`config.mk`:
```
export PLATFORM = asap7
export DESIGN_NAME = inst_encode
export DESIGN_NICKNAME = d
export VERILOG_FILES = /design/src/rtl/inst_encode.sv
export SDC_FILE = /design/constraint.sdc
export NUM_CORES = 1
export LEC_CHECK = 0
export BUFFER_PORTS_ARGS = -buffer_cell BUFx2_ASAP7_75t_R
export CORE_AREA = 2 2 15.6 15.8
export CORNER = TC
export DETAILED_ROUTE_END_ITERATION = 12
export DIE_AREA = 0 0 17.6 17.8
export GPL_TIMING_DRIVEN = 1
export SLEW_MARGIN = 20
export SYNTH_ARGS = -nofsm -noshare
export SYNTH_HDL_FRONTEND = slang
export SYNTH_SLANG_ARGS = --single-unit
```
`constraint.sdc`:
```
# times in ps, capacitances in fF
create_clock -name clk -period 500 [get_ports clk]
set_clock_uncertainty 20 [all_clocks]
set_input_delay 25 -clock clk [delete_from_list [all_inputs] [get_ports clk]]
set_output_delay 25 -clock clk [all_outputs]
set_load 2 [all_outputs]
```
`src/rtl/inst_encode.sv`:
```
// RISC-V instruction encoder: turns a decoded request (opcode or LI pseudo-op, fields, 64-bit immediate)
// into one or two 32-bit instruction words, flagging illegal immediates and unsupported opcodes.
`timescale 1ns/1ps
module inst_encode (
  input  logic        clk,
  input  logic        rst_n,
  input  logic        req_valid,
  output logic        req_ready,
  input  logic [6:0]  req_opcode,
  input  logic        req_li,
  input  logic [4:0]  req_rd,
  input  logic [4:0]  req_rs1,
  input  logic [4:0]  req_rs2,
  input  logic [2:0]  req_funct3,
  input  logic [63:0] req_imm,
  output logic        out_valid,
  input  logic        out_ready,
  output logic [31:0] out_inst,
  output logic        out_err,
  output logic        out_last
);

  localparam logic [6:0] OP_AUIPC  = 7'b0010111;
  localparam logic [6:0] OP_LUI    = 7'b0110111;
  localparam logic [6:0] OP_B      = 7'b1100011;
  localparam logic [6:0] OP_JAL    = 7'b1101111;
  localparam logic [6:0] OP_JALR   = 7'b1100111;
  localparam logic [6:0] OP_LOAD   = 7'b0000011;
  localparam logic [6:0] OP_IMM    = 7'b0010011;
  localparam logic [6:0] OP_S      = 7'b0100011;
  localparam logic [6:0] OP_IMM_32 = 7'b0011011;

  typedef enum logic [1:0] {IDLE, EMIT, EMIT2} state_t;

  state_t      state_reg, state_next;
  logic        live_reg;
  logic [31:0] inst_reg, word1_reg;
  logic        err_reg, last_reg;
  logic        load, advance;

  logic [31:0] enc_word0, enc_word1;
  logic        enc_err, enc_two;
  logic        fit_i, fit_b, fit_j, sx32, lo_zero;
  logic [19:0] li_hi;

  // Range checks: the value fits a signed N-bit field when all bits above N-1 equal the sign bit.
  assign fit_i   = (&req_imm[63:11]) | ~(|req_imm[63:11]);
  assign fit_b   = ((&req_imm[63:12]) | ~(|req_imm[63:12])) & ~req_imm[0];
  assign fit_j   = ((&req_imm[63:20]) | ~(|req_imm[63:20])) & ~req_imm[0];
  assign sx32    = (req_imm[63:32] == {32{req_imm[31]}});
  assign lo_zero = ~(|req_imm[11:0]);
  // Round the upper part so the sign-extended low 12 bits add back to the original value.
  assign li_hi   = req_imm[31:12] + {19'd0, req_imm[11]};

  always_comb begin
    enc_word0 = '0;
    enc_word1 = '0;
    enc_err   = 1'b0;
    enc_two   = 1'b0;
    if (req_li) begin
      if (!sx32) begin
        enc_err = 1'b1;
      end else if (li_hi == 20'd0) begin
        enc_word0 = {req_imm[11:0], 5'd0, 3'b000, req_rd, OP_IMM};
      end else begin
        enc_word0 = {li_hi, req_rd, OP_LUI};
        if (!lo_zero) begin
          enc_two   = 1'b1;
          enc_word1 = {req_imm[11:0], req_rd, 3'b000, req_rd, OP_IMM_32};
        end
      end
    end else begin
      case (req_opcode)
        OP_IMM, OP_LOAD, OP_JALR: begin
          if (fit_i) enc_word0 = {req_imm[11:0], req_rs1, req_funct3, req_rd, req_opcode};
          else       enc_err   = 1'b1;
        end
        OP_S: begin
          if (fit_i) enc_word0 = {req_imm[11:5], req_rs2, req_rs1, req_funct3, req_imm[4:0], req_opcode};
          else       enc_err   = 1'b1;
        end
        OP_B: begin
          if (fit_b) enc_word0 = {req_imm[12], req_imm[10:5], req_rs2, req_rs1, req_funct3,
                                  req_imm[4:1], req_imm[11], req_opcode};
          else       enc_err   = 1'b1;
        end
        OP_JAL: begin
          if (fit_j) enc_word0 = {req_imm[20], req_imm[10:1], req_imm[11], req_imm[19:12], req_rd, req_opcode};
          else       enc_err   = 1'b1;
        end
        OP_LUI: begin
          if (lo_zero && ~(|req_imm[63:32])) enc_word0 = {req_imm[31:12], req_rd, req_opcode};
          else                               enc_err   = 1'b1;
        end
        OP_AUIPC: begin
          if (lo_zero && sx32) enc_word0 = {req_imm[31:12], req_rd, req_opcode};
          else                 enc_err   = 1'b1;
        end
        default: enc_err = 1'b1;
      endcase
    end
  end

  always_comb begin
    state_next = state_reg;
    load       = 1'b0;
    advance    = 1'b0;
    case (state_reg)
      IDLE: begin
        if (req_valid && live_reg) begin
          state_next = EMIT;
          load       = 1'b1;
        end
      end
      EMIT: begin
        if (out_ready) begin
          if (last_reg) begin
            state_next = IDLE;
          end else begin
            state_next = EMIT2;
            advance    = 1'b1;
          end
        end
      end
      EMIT2: begin
        if (out_ready) state_next = IDLE;
      end
      default: state_next = IDLE;
    endcase
  end

  always_ff @(posedge clk or negedge rst_n) begin
    if (!rst_n) begin
      state_reg <= IDLE;
      live_reg  <= 1'b0;
      inst_reg  <= '0;
      word1_reg <= '0;
      err_reg   <= 1'b0;
      last_reg  <= 1'b0;
    end else begin
      state_reg <= state_next;
      live_reg  <= 1'b1;
      if (load) begin
        inst_reg  <= enc_word0;
        word1_reg <= enc_word1;
        err_reg   <= enc_err;
        last_reg  <= ~enc_two;
      end else if (advance) begin
        inst_reg <= word1_reg;
        last_reg <= 1'b1;
      end
    end
  end

  assign req_ready = live_reg && (state_reg == IDLE);
  assign out_valid = (state_reg != IDLE);
  assign out_inst  = inst_reg;
  assign out_err   = err_reg;
  assign out_last  = last_reg;

endmodule

```
Word level (Yosys, flattened, before mapping)
Cells that the tools add are included.

word-level totals
  bits in registers = 69
  latch bits = 0
  RAM bits = 0
  ROM bits = 0
  input bits = 94
  logic and storage cells = 92
  memories kept = 0

operators by class
  $add $sub $neg = 1
  $mul = 0
  div/mod/pow operators = 0
  order comparisons = 0
  equal/unequal tests = 14
  shift-type cells = 0
  multiplexer cells = 40
  bitwise operators = 12
  reductions and logical operators = 19

operators by type and width
  operator              count
  $mux W32              15
  $pmux W32 S6          1
  $reduce_and A53 Y1    1
  $reduce_or A53 Y1     1
  $reduce_and A52 Y1    1
  $reduce_or A52 Y1     1
  $reduce_and A44 Y1    1
  $reduce_or A44 Y1     1
  $eq A32 B32 Y1        1
  $reduce_or A32 Y1     1
  $eq A7 B7 Y1 const B  3
  $add A20 B1 Y20       1
  $logic_not A20 Y1     1
  $mux W1               18
  $eq A7 B5 Y1 const B  2
  $eq A7 B6 Y1 const B  2
  $reduce_or A12 Y1     1
  $mux W2               4
  $eq A7 B2 Y1 const B  1
  $not A1 Y1            7
  $ne A2 B2 Y1 const B  3
  $pmux W2 S3           1
  $pmux W1 S5           1
  $logic_and A1 B1 Y1   4
  9 further kinds       13

Logic depth before layout (Yosys ltp)
Gate-level depths: netlist of run 1.

  depth after elaboration = 8
  gate-level depth with buffers = 12
  mapped depth without buffers = 9

Worst setup path before layout of run 1
OpenSTA, ideal clock, no wires.

  path kind = input-to-reg
  from = input port req_imm[17]
  to = register inst_reg[26], in the netlist out_inst[26]
  library setup time = 28.5 ps
  data arrival time = 335.7 ps
  data required time = 451.5 ps
  path slack = 115.8 ps
  stages on the path = 12
  cells stage by stage = BUFx3 > AND4x1 > BUFx3 > AND3x1 > AND3x2 > AND3x1 > OR2x2 > AO21x1 > BUFx3 > OA21x2 > AOI211x1 > AOI22x1

on the way
  word-level cells in the longest chain between the ends = 8

RTL lines
  what                                                                     line  text
  start: declaration                                                       15    input logic [63:0] req_imm,
  parallel branches: the longest is 6 deep, another holds $add A20 B1 Y20  -
  $mux W32 (*)                                                             60    if (req_li) begin
  $mux W32 (*)                                                             143   if (load) begin
  end signal: assignment                                                   144   inst_reg <= enc_word0;
  end signal: assignment                                                   149   inst_reg <= word1_reg;
  end: declaration                                                         37    logic [31:0] inst_reg, word1_reg;

Every way passes the cells marked *.
A chain may end at the register's enable or synchronous reset.

Worst setup path after layout of run 1
  from = register state_reg[1]
  to = register inst_reg[7], in the netlist out_inst[7]

on the way
  word-level cells in the longest chain between the ends = 3

RTL lines
  what                                                      line  text
  start: declaration                                        35    state_t state_reg, state_next;
  start signal: assignment                                  141   state_reg <= state_next;
  $eq A2 B1 Y1 or $logic_not A2 Y1 (tied branches)          108   case (state_reg)
  $mux W1                                                   108
  $reduce_bool A2 Y1 (no line) or $mux W32 (tied branches)  -

Parallel ways exist; a longest one is shown, timed or not.

==> results.yml, run 1 <==
routing:
  ant_nets: 0
  drc: 0
  firstDrtPassIters: 4
  drt_iter0_drc: 152
  m3_length_um: 952
  vias_per_cell: 7.10
  dr_total_vias: 5974
  dr_wl_m4_um: 238
  routed_wl_um: 2080
  wl_m2_um: 784
  drt-wirelength-per-cell_um: 2.47
yosys:
  synth_area_leaders: "DFFASRHQNx1 (32%), AO21x1 (7.8%), NOR2x1 (3.7%)"
  synth_top_flop_cell: "DFFASRHQNx1"
  yosysTopAreaCell: "DFFASRHQNx1"
  netlist.area_leader.share: 0.322
  syn_area_um2: 63.7
  ys_seq_area_frac: 0.322
  syn_inst: 485
  ys_warn_count: 1
  yosysMostFrequentCell: "AO21x1"
  syn_avg_cell_area_um2: 0.131
  synth-seq-cells: 54
  synthDistinctLibCells: 42
  synthTopCellsByCount: "AO21x1 (57), DFFASRHQNx1 (54), INVx1 (48)"
  ys_async_sr_fraction: 1.00
hold_path:
  min_path_type: "in2reg"
flow_run:
  cap_viol_max_count: 0
place:
  port_buffers: 129
  place_hpwl_um: 1610
  gp_congestion: 0.586
timing:
  rsz0062_at_grt: "false"
  period_share: 0.830
  hold_viol: 0
  clock.fmax_mhz: 2410
  post-route-min-period_ps: 415
  setup_violations: 0
  max_slew_margin: 0.570
  slew_violations: 0
  tns_ps: 0
  worstMarginPinSlew_ps: 138
clock_tree:
  cts_root_buf: "BUFx4"
  insertion_delay_ps: 61
  cts.sinks: 54
  cts_made_buffers: 5
  cts_tree: "done"
  clock_path_buffers: 2
  cts_setup_buffers: 0
  clk_pin_slew_ps: 30
  htreeDepth: 2
power:
  p_switching_uw: 99.0
  power.density_nw_per_um2: 3160
  swShare: 0.375
  p_int_uw: 165
  p_leak_nw: 67.2
  ir_worst_vdd_v: 0.00110
  clockPowerShare: 0.245
  power_frac_seq: 0.383
  combPwrFrac: 0.372
finish:
  layout.nets: 834
  drive_above_1_share: 0.452
  diodes: 0
  largest_register_ffs: 31
  syn2layout_area_growth_pct: 31.5
  finish.utilization: 0.459
critical_path:
  end_kind: "register"
  worstPathRequired_ps: 538
  crit_fanout: 17
  arrival_ps: 454
  criticalPathCategory: "reg2reg"
  crit_path_start_kind: "register"
floorplan:
  dieArea_um2: 313
  row_count: 50
  die_w_um: 17.6
  ios: 130
  die_y_um: 17.8
  core-area_um2: 182
  start_util: 0.349
global_route:
  grt_pass1_wl_um: 3140
  gr-total-overflow: 0
  grt_pass1_vias: 5706
  grt_max_degree: 55
  gr-usage-all-layers: 0.0781
run_status:
  status: "finished, final reports clean"
==> cell families after synthesis <==
kind of cell    share of synthesized area
flops                               0.322
buf+inv                            0.0717
other cells                      0.000687
xor+xnor                           0.0586
simple gates                        0.287
compound gates                      0.260
==> cell type report <==
| class | instances | area (um2) |
|---|---|---|
| timing repair buffer | 220 | 16.4 |
| multi-input combinational | 355 | 38.6 |
| fill | 1001 | 98.5 |
| inverter | 49 | 2.19 |
| clock inverter | 2 | 0.160 |
| tap | 100 | 2.92 |
| sequential | 54 | 20.5 |
| tie | 55 | 2.41 |
| clock buffer | 6 | 0.583 |
==> through the flow <==
| stage | cell area (um2) | power [mW] | setup slack (ps) | std cells | hold slack (ps) |
|---|---|---|---|---|---|
| after detailed placement | 76.3 | 0.191 | 60.5 | 746 | 32.0 |
| after global routing | 83.7 | 0.275 | 74.2 | 841 | 1.26 |
| final | 83.7 | 0.264 | 84.8 | 841 | 1.95 |
| after CTS | 82.8 | 0.265 | 87.0 | 833 | 0.0652 |
| after floorplan | 66.0 | 0.153 | 116 | 539 | -16.2 |
| after global placement | 76.3 | 0.190 | 68.1 | 746 | 31.7 |
==> repair_timing <==
action	CTS	global route
hold buffers	79	6
gates resized for setup	0	0
hold endpoints to repair	87	18
==> power by group through the flow <==
stage / Clock [mW] / Sequential, mW / Combinational (mW)
global placement: 0 / 0.104 / 0.0863
CTS: 0.0661 / 0.101 / 0.0971
floorplan: 0 / 0.103 / 0.0500
global route: 0.0696 / 0.102 / 0.104
detailed placement: 0 / 0.104 / 0.0869
finish: 0.0646 / 0.101 / 0.0983
==> placed cells by master, fill, tap and decap left out, types with 6 or more instances in the layout <==
master / instances
AO221x1: 7
AND2x2: 26
OR3x1: 10
NOR2x1: 27
AND3x1: 22
INVx1: 48
TIEHIx1: 55
NAND2x1: 17
BUFx2: 215
DFFASRHQNx1: 54
OA21x2: 20
XOR2x2: 9
AND4x1: 19
AO22x1: 10
OR5x1: 9
XNOR2x2: 11
AO21x1: 57
AND5x1: 17
AO21x2: 7
AO32x1: 14
OA22x2: 6
OR4x1: 11
AOI22x1: 8
OR2x2: 11
==> critical path, cell delays in order (launching register included) <==
cell         delay [ps]
DFFASRHQNx1          76
NAND2x1              27
NOR2x1               28
AND2x2               57
OA211x2              87
AO21x1               50
AO221x1              38
OA21x2               24
==> worst paths after layout <==
check	from	endpoint	slack, ps	cells past startpoint
max	state_reg[1]	out_inst[7]	85	7
min	req_valid	state_reg[0]	2	4
max reg2reg	state_reg[1]	out_inst[7]	85	7
min reg2reg	out_err	out_err	37	1
max in group asynchronous	rst_n	out_inst[10]	414	5
min in group asynchronous	rst_n	word1_reg[23]	4	5
==> per-layer routing <==
metal | GRT usage | part of all wire | vias to the layer above
M2 | 0.172 | 0.38 | 3226
M1 | - | - | 2250
M3 | 0.153 | 0.46 | 424
M5 | 0.0250 | 0.048 | 0
M7 | 0 | 0 | -
M6 | 0 | 0 | 0
M4 | 0.0317 | 0.11 | 74
Power figures use the tool's default switching activity.
==> run 2: changes to the inputs <==
==> constraint.sdc (replaced) <==
# times in ps, capacitances in fF
create_clock -name clk -period 390 [get_ports clk]
set_clock_uncertainty 20 [all_clocks]
set_input_delay 19.5 -clock clk [delete_from_list [all_inputs] [get_ports clk]]
set_output_delay 19.5 -clock clk [all_outputs]
set_load 2 [all_outputs]
==> run 2 against run 1 <==
  * First-iteration DRC count fell by 3.3%
  * Clock-buffer cell count unchanged
  * Sequential share of layout area down 1.5 points
  * Critical path type unchanged
  * Highest routed layer unchanged
==> results.yml, run 2 (synthesis results as in run 1) <==
finish:
  syn2layout_area_growth_pct: 39.9
  multiInputGateArea_um2: 38.6
  fin_cells: 900
  largest_register_ffs: 31
  finish.utilization: 0.489
  fillCellCount: 996
  postLayoutCellArea_um2: 89.1
  seq_area_um2: 20.5
  drive_above_1_share: 0.493
  layout.nets: 893
  layout_common_cells: "BUFx2 (230), AO21x1 (57), TIEHIx1 (55)"
  mostFrequentLayoutCell: "BUFx2"
  diodes: 0
critical_path:
  crit_fanout: 14
  crit_path_start_kind: "register"
  r2r_start: "state_reg[1]"
  arrival_ps: 392
  criticalPathCategory: "reg2reg"
  worstPathRequired_ps: 416
  critPathSlowestCell: "DFFASRHQNx1"
  crit_end: "out_inst[15]"
  crit_path_max_incr_delay_ps: 77
  path_cells: "NAND2x1 -> NOR2x1 -> AND2x2 -> AOI21x1 -> BUFx6f -> AND2x2 -> AO21x1 -> AO21x1 -> AO21x2 -> BUFx2"
  crit_start: "state_reg[1]"
  r2r_end: "out_inst[15]"
  reg2reg_depth: 10
  end_kind: "register"
  reg2reg_slack_ps: 25
clock_tree:
  clk_pin_slew_ps: 32
  cts_root_buf: "BUFx4"
  htreeDepth: 2
  cts_made_buffers: 5
  insertion_delay_ps: 62
  cts.repair.resized: 0
  cts.sinks: 54
  clock_path_buffers: 2
  cts_tree: "done"
  cts_setup_buffers: 0
  hold_buffers: 96
place:
  dp_slack_ps: 1.53
  gp_congestion: 0.596
  dp.cells: 789
  place_area_um2: 80.3
  port_buffers: 129
  place_hpwl_um: 1660
floorplan:
  die_w_um: 17.6
  row_count: 50
  core-area_um2: 182
  dieArea_um2: 313
  start_util: 0.349
  ios: 130
  die_y_um: 17.8
timing:
  hold_viol: 0
  fin_hold_ws_ps: 1.98
  clock.fmax_mhz: 2740
  setup_violations: 0
  period_share: 0.936
  max_slew_margin: 0.591
  worstMarginPinSlew_ps: 131
  rsz0062_at_grt: "false"
  worst_slack_ps: 24.8
  tns_ps: 0
  slew_violations: 0
  post-route-min-period_ps: 365
routing:
  ant_nets: 0
  firstDrtPassIters: 4
  routed_wl_um: 2100
  drc: 0
  vias_per_cell: 7.00
  drt_iter0_drc: 147
  drt-wirelength-per-cell_um: 2.33
  dr_total_vias: 6300
global_route:
  gr-usage-m2: 0.170
  grt_use_m4: 0.0326
  gr-total-overflow: 0
  grt_pass1_wl_um: 3160
  grt_most_used_layer: "M2"
  grt_pass1_vias: 5884
  m3_usage: 0.157
  gr-usage-all-layers: 0.0785
  grt_max_degree: 55
power:
  total_power_uw: 356
  power.density_nw_per_um2: 3990
  p_leak_nw: 76.7
  ir_worst_vdd_v: 0.00177
flow_run:
  cap_viol_max_count: 0
hold_path:
  min_path_type: "in2reg"
run_status:
  status: "finished, final reports clean"
==> run 2: per-layer routing <==
layer	part of all wire	wire, um	up-vias
M6	0	0	0
M5	0.044	93	0
M3	0.47	989	452
M2	0.36	748	3403
M1	-	-	2366
M4	0.13	264	79
M7	0	0	-
==> run 2: critical path: cells and delay by family, from the launching register on <==
kind                   cells  cell delay [ps]
AOI/OAI and AO/OA          4               94
and+or+nand+nor            4               97
buffers and inverters      2               55
DFF                        1               77
==> run 2: worst min path at each step <==
stage | start | slack, ps | end | depth (start not counted)
final | req_imm[31] | 2 | out_inst[31] | 4
after global placement | req_rd[2] | 26 | word1_reg[17] | 2
after global routing | req_imm[4] | 0.6 | out_inst[24] | 4
after detailed placement | req_rd[2] | 26 | word1_reg[17] | 2
after floorplan | rst_n | -22 | live_reg | 0
after CTS | req_imm[16] | 0.3 | out_inst[16] | 4
==> run 2: layout make-up <==
cell class              count  area share
clock buffers               6     0.00769
clock inverters             2     0.00229
inverters                  49      0.0245
multi-input cells         355       0.433
flip-flops and latches     54       0.230
well taps                 100      0.0327
tie cells                  55      0.0270
repair buffers            279       0.243
==> run 2: where the power goes <==
part | switching [mW] | internal, mW | total [mW]
Sequential | 0.00683 | 0.123 | 0.130
Clock | 0.0578 | 0.0352 | 0.0929
Combinational | 0.0668 | 0.0663 | 0.133
Total | 0.131 | 0.224 | 0.356
